File: src/rtl/uart_pkg.sv
// Shared types and constants for the UART / AXI-Stream transceiver.
package uart_pkg;

  localparam int   DATA_BITS  = 8;
  localparam logic IDLE_LEVEL = 1'b1;

  typedef enum logic [1:0] {
    RX_IDLE  = 2'd0,
    RX_START = 2'd1,
    RX_DATA  = 2'd2,
    RX_STOP  = 2'd3
  } rx_state_t;

  typedef enum logic [1:0] {
    TX_IDLE  = 2'd0,
    TX_START = 2'd1,
    TX_DATA  = 2'd2,
    TX_STOP  = 2'd3
  } tx_state_t;

endpackage

File: src/rtl/uart_sync_fifo.sv
// Single-clock byte FIFO; a count register separates full from empty and
// the head entry is read straight out of the storage flops.
module uart_sync_fifo #(
  parameter int WIDTH = 8,
  parameter int DEPTH = 16
) (
  input  logic             clk,
  input  logic             rst_n,
  input  logic             wr_en,
  input  logic [WIDTH-1:0] wr_data,
  output logic             full,
  input  logic             rd_en,
  output logic [WIDTH-1:0] rd_data,
  output logic             empty
);

  localparam int PTR_W = $clog2(DEPTH);
  localparam int CNT_W = PTR_W + 1;

  logic [WIDTH-1:0] mem_r [DEPTH];
  logic [PTR_W-1:0] wr_ptr_r;
  logic [PTR_W-1:0] rd_ptr_r;
  logic [CNT_W-1:0] count_r;
  logic             wr_ok_s;
  logic             rd_ok_s;

  assign empty   = (count_r == {CNT_W{1'b0}});
  assign full    = (count_r == CNT_W'(DEPTH));
  assign rd_ok_s = rd_en & ~empty;
  // A pop in the same cycle frees the slot, so a write into a full FIFO still lands.
  assign wr_ok_s = wr_en & (~full | rd_ok_s);
  assign rd_data = mem_r[rd_ptr_r];

  // Storage, wrapping pointers and occupancy count
  always_ff @(posedge clk or negedge rst_n) begin
    if (!rst_n) begin
      for (int i = 0; i < DEPTH; i++) begin
        mem_r[i] <= {WIDTH{1'b0}};
      end
      wr_ptr_r <= {PTR_W{1'b0}};
      rd_ptr_r <= {PTR_W{1'b0}};
      count_r  <= {CNT_W{1'b0}};
    end else begin
      if (wr_ok_s) begin
        mem_r[wr_ptr_r] <= wr_data;
        wr_ptr_r        <= wr_ptr_r + PTR_W'(1'b1);
      end
      if (rd_ok_s) begin
        rd_ptr_r <= rd_ptr_r + PTR_W'(1'b1);
      end
      count_r <= count_r + CNT_W'(wr_ok_s) - CNT_W'(rd_ok_s);
    end
  end

endmodule

File: src/rtl/uart_axis_xcvr.sv
// Full-duplex 8N1 UART bridged to AXI-Stream byte ports; RX bytes are
// buffered in a FIFO or a single holding register, TX is unbuffered.
module uart_axis_xcvr
  import uart_pkg::*;
#(
  parameter int CLKS_PER_BIT = 16,
  parameter int USE_FIFO     = 1,
  parameter int FIFO_DEPTH   = 16
) (
  input  logic       i_clk,
  input  logic       i_rst_n,
  input  logic       i_rxd,
  output logic [7:0] o_m_axis_tdata,
  output logic       o_m_axis_tvalid,
  input  logic       i_m_axis_tready,
  input  logic [7:0] i_s_axis_tdata,
  input  logic       i_s_axis_tvalid,
  output logic       o_s_axis_tready,
  output logic       o_txd,
  output logic       o_txd_busy,
  output logic       o_txd_done,
  output logic       o_rx_frame_err,
  output logic       o_rx_overflow
);

  localparam int                CNT_W    = $clog2(CLKS_PER_BIT);
  localparam logic [CNT_W-1:0]  CNT_ZERO = {CNT_W{1'b0}};
  localparam logic [CNT_W-1:0]  CNT_ONE  = CNT_W'(1'b1);
  localparam logic [CNT_W-1:0]  LAST_CNT = CNT_W'(CLKS_PER_BIT - 1);
  localparam logic [CNT_W-1:0]  HALF_CNT = CNT_W'((CLKS_PER_BIT - 1) / 2);

  logic [1:0]       rxd_sync_r;
  logic             rxd_s;
  rx_state_t        rx_state_r, rx_state_n;
  logic [CNT_W-1:0] rx_cnt_r, rx_cnt_n;
  logic [2:0]       rx_bit_r, rx_bit_n;
  logic [7:0]       rx_shift_r, rx_shift_n;
  logic             rx_good_s, rx_bad_s;
  logic             rx_err_r;
  logic             m_tvalid_s, rx_ovf_s;
  logic [7:0]       m_tdata_s;

  tx_state_t        tx_state_r, tx_state_n;
  logic [CNT_W-1:0] tx_cnt_r, tx_cnt_n;
  logic [2:0]       tx_bit_r, tx_bit_n;
  logic [7:0]       tx_shift_r, tx_shift_n;
  logic             tx_line_r, tx_line_n;
  logic             tx_ready_r, tx_ready_n;
  logic             tx_busy_r, tx_busy_n;
  logic             tx_done_r, tx_done_n;

  assign rxd_s = rxd_sync_r[1];

  // Two-flop synchroniser for the asynchronous receive line
  always_ff @(posedge i_clk or negedge i_rst_n) begin
    if (!i_rst_n) begin
      rxd_sync_r <= {2{IDLE_LEVEL}};
    end else begin
      rxd_sync_r <= {rxd_sync_r[0], i_rxd};
    end
  end

  // RX next-state: half-bit start check, then one sample per bit period
  always_comb begin
    rx_state_n = rx_state_r;
    rx_cnt_n   = rx_cnt_r + CNT_ONE;
    rx_bit_n   = rx_bit_r;
    rx_shift_n = rx_shift_r;
    rx_good_s  = 1'b0;
    rx_bad_s   = 1'b0;
    case (rx_state_r)
      RX_IDLE: begin
        rx_cnt_n = CNT_ZERO;
        rx_bit_n = 3'd0;
        if (rxd_s == 1'b0) rx_state_n = RX_START;
        else               rx_state_n = RX_IDLE;
      end
      RX_START: begin
        if (rx_cnt_r == HALF_CNT) begin
          rx_cnt_n = CNT_ZERO;
          if (rxd_s == 1'b0) rx_state_n = RX_DATA;
          else               rx_state_n = RX_IDLE;
        end else begin
          rx_state_n = RX_START;
        end
      end
      RX_DATA: begin
        if (rx_cnt_r == LAST_CNT) begin
          rx_cnt_n   = CNT_ZERO;
          rx_shift_n = {rxd_s, rx_shift_r[7:1]};
          rx_bit_n   = rx_bit_r + 3'd1;
          if (rx_bit_r == 3'd7) rx_state_n = RX_STOP;
          else                  rx_state_n = RX_DATA;
        end else begin
          rx_state_n = RX_DATA;
        end
      end
      RX_STOP: begin
        if (rx_cnt_r == LAST_CNT) begin
          rx_state_n = RX_IDLE;
          rx_good_s  = rxd_s;
          rx_bad_s   = ~rxd_s;
        end else begin
          rx_state_n = RX_STOP;
        end
      end
      default: rx_state_n = RX_IDLE;
    endcase
  end

  // RX state registers and frame-error pulse
  always_ff @(posedge i_clk or negedge i_rst_n) begin
    if (!i_rst_n) begin
      rx_state_r <= RX_IDLE;
      rx_cnt_r   <= CNT_ZERO;
      rx_bit_r   <= 3'd0;
      rx_shift_r <= 8'h00;
      rx_err_r   <= 1'b0;
    end else begin
      rx_state_r <= rx_state_n;
      rx_cnt_r   <= rx_cnt_n;
      rx_bit_r   <= rx_bit_n;
      rx_shift_r <= rx_shift_n;
      rx_err_r   <= rx_bad_s;
    end
  end

  generate
    if (USE_FIFO != 0) begin : g_fifo
      logic       push_r, ovf_r, full_s, empty_s, pop_s;
      logic [7:0] head_s;

      assign pop_s = ~empty_s & i_m_axis_tready;

      // Delayed write strobe and overflow pulse for the FIFO path
      always_ff @(posedge i_clk or negedge i_rst_n) begin
        if (!i_rst_n) begin
          push_r <= 1'b0;
          ovf_r  <= 1'b0;
        end else begin
          push_r <= rx_good_s;
          ovf_r  <= push_r & full_s & ~pop_s;
        end
      end

      uart_sync_fifo #(
        .WIDTH(DATA_BITS),
        .DEPTH(FIFO_DEPTH)
      ) u_fifo (
        .clk    (i_clk),
        .rst_n  (i_rst_n),
        .wr_en  (push_r),
        .wr_data(rx_shift_r),
        .full   (full_s),
        .rd_en  (pop_s),
        .rd_data(head_s),
        .empty  (empty_s)
      );

      assign m_tvalid_s = ~empty_s;
      assign m_tdata_s  = head_s;
      assign rx_ovf_s   = ovf_r;
    end else begin : g_hold
      logic       valid_r, ovf_r;
      logic [7:0] data_r;

      // Holding register: a new byte replaces the old only if it is taken this cycle
      always_ff @(posedge i_clk or negedge i_rst_n) begin
        if (!i_rst_n) begin
          valid_r <= 1'b0;
          data_r  <= 8'h00;
          ovf_r   <= 1'b0;
        end else begin
          ovf_r <= 1'b0;
          if (rx_good_s) begin
            if (!valid_r || i_m_axis_tready) begin
              valid_r <= 1'b1;
              data_r  <= rx_shift_r;
            end else begin
              ovf_r <= 1'b1;
            end
          end else if (valid_r && i_m_axis_tready) begin
            valid_r <= 1'b0;
          end
        end
      end

      assign m_tvalid_s = valid_r;
      assign m_tdata_s  = data_r;
      assign rx_ovf_s   = ovf_r;
    end
  endgenerate

  // TX next-state: outputs are computed for the state being entered
  always_comb begin
    tx_state_n = tx_state_r;
    tx_cnt_n   = tx_cnt_r + CNT_ONE;
    tx_bit_n   = tx_bit_r;
    tx_shift_n = tx_shift_r;
    tx_line_n  = tx_line_r;
    tx_ready_n = tx_ready_r;
    tx_busy_n  = tx_busy_r;
    tx_done_n  = 1'b0;
    case (tx_state_r)
      TX_IDLE: begin
        tx_cnt_n = CNT_ZERO;
        tx_bit_n = 3'd0;
        if (i_s_axis_tvalid && tx_ready_r) begin
          tx_state_n = TX_START;
          tx_shift_n = i_s_axis_tdata;
          tx_line_n  = 1'b0;
          tx_ready_n = 1'b0;
          tx_busy_n  = 1'b1;
        end else begin
          tx_state_n = TX_IDLE;
          tx_line_n  = IDLE_LEVEL;
          tx_ready_n = 1'b1;
          tx_busy_n  = 1'b0;
        end
      end
      TX_START: begin
        if (tx_cnt_r == LAST_CNT) begin
          tx_cnt_n   = CNT_ZERO;
          tx_state_n = TX_DATA;
          tx_line_n  = tx_shift_r[0];
        end else begin
          tx_state_n = TX_START;
        end
      end
      TX_DATA: begin
        if (tx_cnt_r == LAST_CNT) begin
          tx_cnt_n   = CNT_ZERO;
          tx_bit_n   = tx_bit_r + 3'd1;
          tx_shift_n = {1'b0, tx_shift_r[7:1]};
          if (tx_bit_r == 3'd7) begin
            tx_state_n = TX_STOP;
            tx_line_n  = IDLE_LEVEL;
          end else begin
            tx_state_n = TX_DATA;
            tx_line_n  = tx_shift_r[1];
          end
        end else begin
          tx_state_n = TX_DATA;
        end
      end
      TX_STOP: begin
        if (tx_cnt_r == LAST_CNT) begin
          tx_state_n = TX_IDLE;
          tx_line_n  = IDLE_LEVEL;
          tx_ready_n = 1'b1;
          tx_busy_n  = 1'b0;
          tx_done_n  = 1'b1;
        end else begin
          tx_state_n = TX_STOP;
        end
      end
      default: tx_state_n = TX_IDLE;
    endcase
  end

  // TX state and registered line/handshake outputs
  always_ff @(posedge i_clk or negedge i_rst_n) begin
    if (!i_rst_n) begin
      tx_state_r <= TX_IDLE;
      tx_cnt_r   <= CNT_ZERO;
      tx_bit_r   <= 3'd0;
      tx_shift_r <= 8'h00;
      tx_line_r  <= IDLE_LEVEL;
      tx_ready_r <= 1'b1;
      tx_busy_r  <= 1'b0;
      tx_done_r  <= 1'b0;
    end else begin
      tx_state_r <= tx_state_n;
      tx_cnt_r   <= tx_cnt_n;
      tx_bit_r   <= tx_bit_n;
      tx_shift_r <= tx_shift_n;
      tx_line_r  <= tx_line_n;
      tx_ready_r <= tx_ready_n;
      tx_busy_r  <= tx_busy_n;
      tx_done_r  <= tx_done_n;
    end
  end

  assign o_m_axis_tdata  = m_tdata_s;
  assign o_m_axis_tvalid = m_tvalid_s;
  assign o_rx_overflow   = rx_ovf_s;
  assign o_rx_frame_err  = rx_err_r;
  assign o_txd           = tx_line_r;
  assign o_s_axis_tready = tx_ready_r;
  assign o_txd_busy      = tx_busy_r;
  assign o_txd_done      = tx_done_r;

endmodule

File: config.mk
export PLATFORM = asap7
export DESIGN_NAME = uart_axis_xcvr
export DESIGN_NICKNAME = d
export VERILOG_FILES = /design/src/rtl/uart_pkg.sv /design/src/rtl/uart_sync_fifo.sv /design/src/rtl/uart_axis_xcvr.sv
export SDC_FILE = /design/constraint.sdc
export NUM_CORES = 1
export LEC_CHECK = 0
export BUFFER_PORTS_ARGS = -buffer_cell BUFx2_ASAP7_75t_R
export CORE_ASPECT_RATIO = 0.75
export CORE_MARGIN = 1.2
export CORE_UTILIZATION = 55
export CORNER = BC
export CTS_BUF_LIST = BUFx2_ASAP7_75t_R
export DETAILED_ROUTE_END_ITERATION = 8
export GPL_TIMING_DRIVEN = 0
export HOLD_SLACK_MARGIN = 5.0
export MAX_ROUTING_LAYER = M5
export PLACE_DENSITY = 0.77
export SLEW_MARGIN = 5
export SYNTH_ARGS = -nofsm -noshare
export SYNTH_HDL_FRONTEND = slang
export SYNTH_SLANG_ARGS = --single-unit
File: constraint.sdc
# times in ps, capacitances in fF
create_clock -name i_clk -period 580 [get_ports i_clk]
set_clock_uncertainty 5 [all_clocks]
set_input_delay 116 -clock i_clk [delete_from_list [all_inputs] [get_ports i_clk]]
set_output_delay 116 -clock i_clk [all_outputs]
set_load 5 [all_outputs]
==> flow_summary.toml, run 1 <==
[status]
run_status = "finished clean"

[sta]
grt_setup_unrepaired = "false"
hold_viol_final = 0
finalSetupViolCount = 0
maxSlewViolCount = 0
hold_slack_ps = 26.68
period_share_pct = 71.22
tightest_slew_ps = 98.09
totalNegativeSetupSlack_ps = 0
min_period_ps = 413.1
relSlewSlack_pct = 69.35
max_freq_mhz = 2421

[route]
drt_wl_total_mm = 2.933
viasPerCell = 7.351
post_drt_wl_per_cell_um = 2.237
drt_iter0_drc = 308
drc = 0
drtAntennaViolNets = 0
firstDrtPassIters = 4
vias = 9637

[cts]
hold_buffers = 0
numCtsBuffers = 17
post_cts_resize_count = 0
clk_pin_slew_ps = 39
insertion_delay_ps = 68
clockBufferDepth = 2
cts_setup_buffers = 0
htreeDepth = 4
cts_tree = "done"
cts_sinks = 184
cts_root_buf = "BUFx2"

[grt]
grt-ovfl-total = 0
grt_util_all_layers_pct = 13.56
grt_pass1_wl_mm = 4.578
first_global_vias = 8497
grt_start_max_net_pins = 61

[critical_path]
cp_max_fo = 10
crit_chain = "BUFx6f > AND2x2 > OA211x2 > OR4x1 > AO222x2 > BUFx2"
crit_family = "compound AO/OA/AOI/OAI gates"
crit_buf_inv = 2
crit_slowest_cell = "DFFASRHQNx1"
timing.rr.start = "g_fifo.u_fifo.count_r[1]$_DFF_PN0_"
cp.required_ps = 459
start_kind = "flop"
cp.arrival_ps = 292
worstSetupEndpointType = "output pin"
cp_slowest_stage_delay_ps = 61
crit_start = "g_fifo.u_fifo.rd_ptr_r[1]$_DFFE_PN0P_"
crit_type = "flop to output pin"

[yosys]
yosysTopAreaCell = "DFFASRHQNx1"
ys_dominant_reg_cell = "DFFASRHQNx1"
postSynthAreaPerCell_um2 = 0.1501
ys_seq_elements = 184
ys_async_sr_fraction_pct = 100.0
synth_area_leaders = "DFFASRHQNx1 (48%), AOI21x1 (8.5%), AND2x2 (6.7%)"
synth_area_um2 = 144.7
netlist.area_leader.share_pct = 48.21
yosysWarningCount = 1
yosysSeqAreaShare_pct = 48.21
ys_types = 37
synth_cells = 964

[placed_design]
gp_congestion = 0.6193
place_area_um2 = 158.6
io_buffers = 27
hpwlAfterDp_mm = 2.221

[power]
leakagePower_nw = 98.89
fin_total_pwr_mw = 1.369
vdd_drop_max_mv = 2.791
power_density_nw_per_um2 = 8416

[floorplanning]
die_h_um = 16.45
core_um2 = 257.3
rows = 51
die_w_um = 21.13
io_pins = 28
dieArea_um2 = 347.5
start_util_pct = 56.24

[hold_path]
worstHoldStart = "rxd_sync_r[0]$_DFF_PN1_"
holdCritPathClass = "flop to flop"

[cells_and_area]
area_growth_pct = 12.43
final_cell_mix = "DFFASRHQNx1 (184), TIEHIx1 (184), AND2x2 (110)"
num-nets-final = 1210
nFillCells = 1375
n_antenna_cell = 0
drive_gt1_share_pct = 32.09
fin_area_um2 = 162.7

[job]
cap_violations = 0
-- registers in the layout (all words and copies together) (netlist names), 3 cells and up --
signal,cells
g_fifo.u_fifo.mem_r,128
tx_cnt_r,4
tx_bit_r,3
g_fifo.u_fifo.rd_ptr_r,4
rx_shift_r,8
tx_shift_r,8
rx_bit_r,3
g_fifo.u_fifo.wr_ptr_r,4
rx_cnt_r,4
g_fifo.u_fifo.count_r,5
-- worst register-to-register path, stage by stage, from the launching register on --
cell         delay, ps
DFFASRHQNx1         67
AND5x1              31
OR3x1               29
OA21x2              19
NOR2x1              11
FAx1                24
OR4x1               34
OAI21x1              7
XNOR2x2             22
-- worst paths after layout --
| path | to | slack [ps] | cells past startpoint |
|---|---|---|---|
| max | o_m_axis_tdata[6] | 167 | 6 |
| min reg2reg | rxd_sync_r[1]$_DFF_PN1_ | 27 | 1 |
| min | rxd_sync_r[1]$_DFF_PN1_ | 27 | 1 |
| max in group asynchronous | o_s_axis_tready$_DFFE_PN1P_ | 402 | 3 |
| max reg2reg | g_fifo.u_fifo.count_r[4]$_DFF_PN0_ | 318 | 8 |
| min in group asynchronous | g_fifo.u_fifo.mem_r[104]$_DFFE_PN0P_ | 45 | 1 |
-- cells by family after synthesis --
logic type      synth area share [%]
simple gates                   22.83
fa+ha+maj                     0.1411
flops                          48.21
buf+inv                        6.429
xor+xnor                       1.552
other cells                  0.03023
compound gates                 20.81
-- cell type report --
type / count / area [um2] / area share [%]
plain buffers: 67 / 6.007 / 3.692
tie cells: 184 / 8.048 / 4.947
inverters: 73 / 3.295 / 2.025
repair buffers: 30 / 2.960 / 1.819
clock inverters: 15 / 2.814 / 1.730
clock buffers: 17 / 1.239 / 0.7618
well taps: 102 / 2.974 / 1.828
flip-flops and latches: 184 / 69.75 / 42.87
multi-input cells: 639 / 65.60 / 40.32
-- layer usage --
metal / vias to the layer above / part of all wire, % / GRT usage (%) / wire (um)
M1: 3510 / - / - / -
M2: 5448 / 40 / 26.35 / 1171
M3: 632 / 48 / 20.48 / 1399
M4: 47 / 11 / 2.560 / 324
M5: 0 / 1.3 / 1.482 / 38
M6: 0 / 0 / - / 0
M7: - / 0 / - / 0
-- stage by stage --
step / cells / setup slack (ps) / util [%]
global placement: 1276 / 134.2 / 61.27
global route: 1311 / 160.0 / 63.23
finish: 1311 / 166.9 / 63.23
detailed placement: 1279 / 248.0 / 61.66
floorplan: 1147 / 277.3 / -
CTS: 1311 / 170.5 / 63.23
-- report_power, final --
group	leakage [nW]	total (mW)	switching, mW	internal (mW)
combinational	74.9	0.603	0.346	0.257
clock	2.02	0.262	0.196	0.0661
sequential	22.0	0.504	0.0515	0.452
-- cells in the mapped netlist, types with 2 or more instances --
| master | number |
|---|---|
| BUFx6f | 13 |
| OA33x2 | 3 |
| XOR2x2 | 3 |
| AO21x1 | 46 |
| NOR2x1 | 16 |
| AO222x2 | 3 |
| AND4x1 | 5 |
| NAND2x1 | 96 |
| NOR2x2 | 2 |
| DFFASRHQNx1 | 184 |
| BUFx2 | 42 |
| AND3x1 | 32 |
| OA21x2 | 48 |
| AO22x1 | 13 |
| AND3x2 | 4 |
| BUFx3 | 12 |
| OR4x1 | 17 |
| AND2x2 | 110 |
| XNOR2x2 | 11 |
| OA211x2 | 39 |
| AOI21x1 | 106 |
| INVx1 | 70 |
| OAI21x1 | 10 |
| OR3x1 | 36 |
| OR2x2 | 5 |
| AND2x4 | 26 |
| AO221x1 | 2 |
Note: power is estimated with default switching activity, not from simulation.
==> run 2, diff against run 1 <==
clock period = 410 ps   (was 580 ps; I/O delays follow)
==> run 2 against run 1 <==
Sequential cell count stayed put. Critical endpoint unchanged. Highest routed layer unchanged. Count of clock-buffer cells in the layout stayed put. Largest power group unchanged. Utilization barely moved.
==> flow_summary.toml, run 2 (same netlist as run 1, synthesis figures left out) <==
[status]
run_status = "finished clean"

[floorplanning]
core_um2 = 257.3
dieArea_um2 = 347.5
start_util_pct = 56.24
die_h_um = 16.45
die_w_um = 21.13
rows = 51
io_pins = 28

[cells_and_area]
top_regs = "g_fifo.u_fifo.mem_r x128, rx_shift_r x8, tx_shift_r x8"
largest_reg_flops = 128
final_cell_mix = "DFFASRHQNx1 (184), TIEHIx1 (184), AND2x2 (110)"
drive_gt1_share_pct = 32.15
num-nets-final = 1211
area_growth_pct = 12.49
nFillCells = 1376
regMostFlops = "g_fifo.u_fifo.mem_r"
fin_area_um2 = 162.8
n_antenna_cell = 0

[route]
wl_m4_um = 320
post_drt_wl_per_cell_um = 2.234
vias = 9679
drc = 0
firstDrtPassIters = 4
wl_m2_mm = 1.171
drt_iter0_drc = 338
m3_length_mm = 1.398
drtAntennaViolNets = 0
viasPerCell = 7.377
drt_wl_total_mm = 2.931

[sta]
hold_viol_final = 0
relSlewSlack_pct = 68.33
period_share_pct = 92.12
grt_setup_unrepaired = "false"
finalSetupViolCount = 0
hold_slack_ps = 11.22
tightest_slew_ps = 101.4
min_period_ps = 377.7
max_freq_mhz = 2648
maxSlewViolCount = 0

[hold_path]
holdCritPathClass = "primary input to async pin"

[cts]
cts_setup_buffers = 0
clk_pin_slew_ps = 40
cts_root_buf = "BUFx2"
insertion_delay_ps = 68
clockBufferDepth = 2
htreeDepth = 4
cts_tree = "done"
cts_sinks = 184
numCtsBuffers = 17

[placed_design]
hpwlAfterDp_mm = 2.221
gp_congestion = 0.6193
place_area_um2 = 158.6
io_buffers = 27

[power]
share_comb_of_total_power_pct = 44.0
power_frac_clock_pct = 19.2
power_switching_mw = 0.8388
leakagePower_nw = 98.93
internal_power_mw = 1.098
power_density_nw_per_um2 = 11900
seqPwrFrac_pct = 36.8
vdd_drop_max_mv = 3.963
p_sw_share_pct = 43.31

[critical_path]
timing.rr.start = "g_fifo.u_fifo.count_r[1]$_DFF_PN0_"
r2r_slack_ps = 148
start_kind = "flop"
cp.arrival_ps = 291
r2r-end = "g_fifo.u_fifo.count_r[4]$_DFF_PN0_"
reg2reg_depth = 8
crit_type = "flop to output pin"
cp.required_ps = 323
worstSetupEndpointType = "output pin"
cp_max_fo = 10
crit_start = "g_fifo.u_fifo.rd_ptr_r[1]$_DFFE_PN0P_"

[grt]
first_global_vias = 8497
grt_pass1_wl_mm = 4.578
grt_util_all_layers_pct = 13.56
grt_start_max_net_pins = 61
grt-ovfl-total = 0

[job]
cap_violations = 0
## run 2: worst max-delay path, cell delays in order (launching register included)
cell,delay [ps]
DFFASRHQNx1,61
BUFx6f,24
AND2x2,26
OA211x2,32
OR4x1,28
AO222x2,31
BUFx2,20
## run 2: worst max-delay path by stage
stage	endpoint	slack, ps	cells after the start
floorplan	o_m_axis_tdata[6]	141	5
global placement	o_s_axis_tready$_DFFE_PN1P_	-2	1
detailed placement	o_m_axis_tdata[6]	112	6
CTS	o_m_axis_tdata[6]	34	6
global route	o_m_axis_tdata[6]	24	6
finish	o_m_axis_tdata[6]	32	6
## run 2: area by class of cell
| cell class | instances | area (um2) | share of cell area [%] |
|---|---|---|---|
| multi-input cells | 639 | 65.60 | 40.30 |
| clock buffers | 17 | 1.239 | 0.7614 |
| flip-flops and latches | 184 | 69.75 | 42.86 |
| plain buffers | 67 | 6.007 | 3.691 |
| inverters | 73 | 3.295 | 2.025 |
| well taps | 102 | 2.974 | 1.827 |
| clock inverters | 15 | 2.814 | 1.729 |
| repair buffers | 31 | 3.033 | 1.863 |
| tie cells | 184 | 8.048 | 4.945 |
## run 2: metal layers
metal  global-route usage (%)  vias to the layer above  part of all wire [%]
M7                          -                        -                     0
M6                          -                        0                     0
M5                      1.482                        0                   1.4
M4                      2.560                       48                    11
M3                      20.48                      623                    48
M2                      26.35                     5496                    40
M1                          -                     3512                     -
## run 2: stage by stage
stage / cells / power, mW / util [%] / setup WS (ps) / setup TNS [ps]
floorplan: 1147 / 1.413 / - / 141.3 / 0
global placement: 1276 / 1.573 / 61.27 / -1.793 / -5.142
detailed placement: 1279 / 1.577 / 61.66 / 112.0 / 0
CTS: 1312 / 1.935 / 63.26 / 34.48 / 0
global route: 1312 / 1.992 / 63.26 / 23.99 / 0
finish: 1312 / 1.937 / 63.26 / 32.29 / 0
## run 2: what timing repair did
item | 4_1_cts | 5_1_grt
hold buffers | 1 | 0
gates resized for setup | 0 | 0
endpoints found under the hold margin | 1 | 0
## run 2: power groups by stage
stage | clock (mW) | combinational, mW | sequential, mW
3_3_place_gp | 0 | 0.838 | 0.735
6_report | 0.371 | 0.853 | 0.713
2_1_floorplan | 0 | 0.693 | 0.720
5_1_grt | 0.394 | 0.881 | 0.718
3_5_place_dp | 0 | 0.848 | 0.729
4_1_cts | 0.373 | 0.849 | 0.712
==> run 3, diff against run 2 <==
CORE_UTILIZATION = 64   (was 55)
PLACE_DENSITY = 0.87   (was 0.77)
==> run 3 against run 2 <==
Via count up 0.98%. Global-route usage up 1.7 points. Register-to-register slack worse by 2 ps. Cell count down 0.76%. Critical path depth unchanged. Sequential cell count unchanged. Sequential power about the same. Clock power down 8.4%. Maximum frequency up 0.96%. Design area down 1.0%. Largest power group unchanged.
==> flow_summary.toml, run 3 (same netlist as run 1, synthesis figures left out) <==
[placed_design]
dp_slack_ps = 112.4
hpwlAfterDp_mm = 2.173
gp_congestion = 0.6334
place_area_um2 = 158.1
io_buffers = 27
dp_cells = 1270

[job]
cap_violations = 0

[grt]
grt.busiest_layer = "M2"
grt_util_m4_pct = 3.123
grt-ovfl-total = 0
grt_pass1_wl_mm = 4.541
grt_start_max_net_pins = 75
use_m2_pct = 30.32
first_global_vias = 8553
grt_util_all_layers_pct = 15.23
grt_use_m3_pct = 22.31

[critical_path]
worstSetupEndpointType = "output pin"
cp.required_ps = 323
r2r-end = "g_fifo.u_fifo.count_r[4]$_DFF_PN0_"
timing.rr.start = "g_fifo.u_fifo.count_r[1]$_DFF_PN0_"
cp.arrival_ps = 287
r2r_slack_ps = 146
cp_max_fo = 10
crit_type = "flop to output pin"
start_kind = "flop"
reg2reg_depth = 8

[sta]
totalNegativeSetupSlack_ps = 0
grt_setup_unrepaired = "false"
hold_viol_final = 0
relSlewSlack_pct = 57.38
period_share_pct = 91.24
hold_slack_ps = 19.34
tightest_slew_ps = 136.4
finalSetupViolCount = 0
min_period_ps = 374.1
fin_ws_ps = 35.90
maxSlewViolCount = 0
max_freq_mhz = 2673

[hold_path]
hold_depth = 2
worstHoldStart = "i_rxd"
whs_endpoint = "rxd_sync_r[0]$_DFF_PN1_"
holdCritPathClass = "primary input to flop"

[route]
viasPerCell = 7.507
drt_wl_total_mm = 2.901
vias = 9774
drt_iter0_drc = 318
post_drt_wl_per_cell_um = 2.228
drc = 0
drtAntennaViolNets = 0
firstDrtPassIters = 4

[cells_and_area]
largest_reg_flops = 128
fin_area_um2 = 161.1
seq_area_um2 = 69.75
area_growth_pct = 11.32
instances_no_fill = 1302
n_antenna_cell = 0
fin_util_pct = 73.45
regMostFlops = "g_fifo.u_fifo.mem_r"
multiInputGateArea_um2 = 65.60
nFillCells = 1111
drive_gt1_share_pct = 32.04
top_regs = "g_fifo.u_fifo.mem_r x128, rx_shift_r x8, tx_shift_r x8"
num-nets-final = 1210
final_cell_mix = "DFFASRHQNx1 (184), TIEHIx1 (184), AND2x2 (110)"

[status]
run_status = "finished clean"

[floorplanning]
core_um2 = 219.3
die_w_um = 19.76
start_util_pct = 65.98
dieArea_um2 = 304.8
io_pins = 28
die_h_um = 15.42
rows = 47

[cts]
hold_buffers = 0
cts_sinks = 184
clk_pin_slew_ps = 34
numCtsBuffers = 17
cts_setup_buffers = 0
insertion_delay_ps = 68
post_cts_resize_count = 0
cts_tree = "done"
htreeDepth = 4
cts_root_buf = "BUFx2"
clockBufferDepth = 2

[power]
fin_total_pwr_mw = 1.904
power_density_nw_per_um2 = 11820
vdd_drop_max_mv = 4.036
leakagePower_nw = 98.28
run 3: worst max-delay path: stages, from the launching register on:
cell	delay, ps
DFFASRHQNx1	60
BUFx6f	24
AND2x2	26
OA211x2	31
OR4x1	27
AO222x2	31
BUFx2	20
run 3: where the power goes:
| group | leakage, nW | switching, mW | internal [mW] |
|---|---|---|---|
| Sequential | 22.0 | 0.0729 | 0.640 |
| Clock | 1.69 | 0.255 | 0.0848 |
| Combinational | 74.6 | 0.488 | 0.363 |
| Total | 98.3 | 0.816 | 1.09 |
run 3: cell type report:
class | instances | area share (%)
Buffer | 67 | 3.730
Clock buffer | 18 | 0.8147
Clock inverter | 13 | 0.9957
Inverter | 73 | 2.046
Multi-Input combinational cell | 639 | 40.73
Sequential cell | 184 | 43.31
Tap cell | 94 | 1.702
Tie cell | 184 | 4.997
Timing Repair Buffer | 30 | 1.684
run 3: worst max-delay path by stage:
stage	from	end	slack (ps)
final	g_fifo.u_fifo.rd_ptr_r[1]$_DFFE_PN0P_	o_m_axis_tdata[3]	36
after global routing	g_fifo.u_fifo.rd_ptr_r[1]$_DFFE_PN0P_	o_m_axis_tdata[6]	28
after CTS	g_fifo.u_fifo.rd_ptr_r[1]$_DFFE_PN0P_	o_m_axis_tdata[6]	37
after detailed placement	g_fifo.u_fifo.rd_ptr_r[1]$_DFFE_PN0P_	o_m_axis_tdata[6]	112
after global placement	i_rst_n	o_txd$_DFFE_PN1P_	8
after floorplan	g_fifo.u_fifo.rd_ptr_r[1]$_DFFE_PN0P_	o_m_axis_tdata[6]	141
run 3: per-layer routing:
layer / share of wire, % / routed length, um
M2: 35 / 1006
M3: 49 / 1412
M4: 15 / 443
M5: 1.4 / 40
M6: 0 / 0
M7: 0 / 0
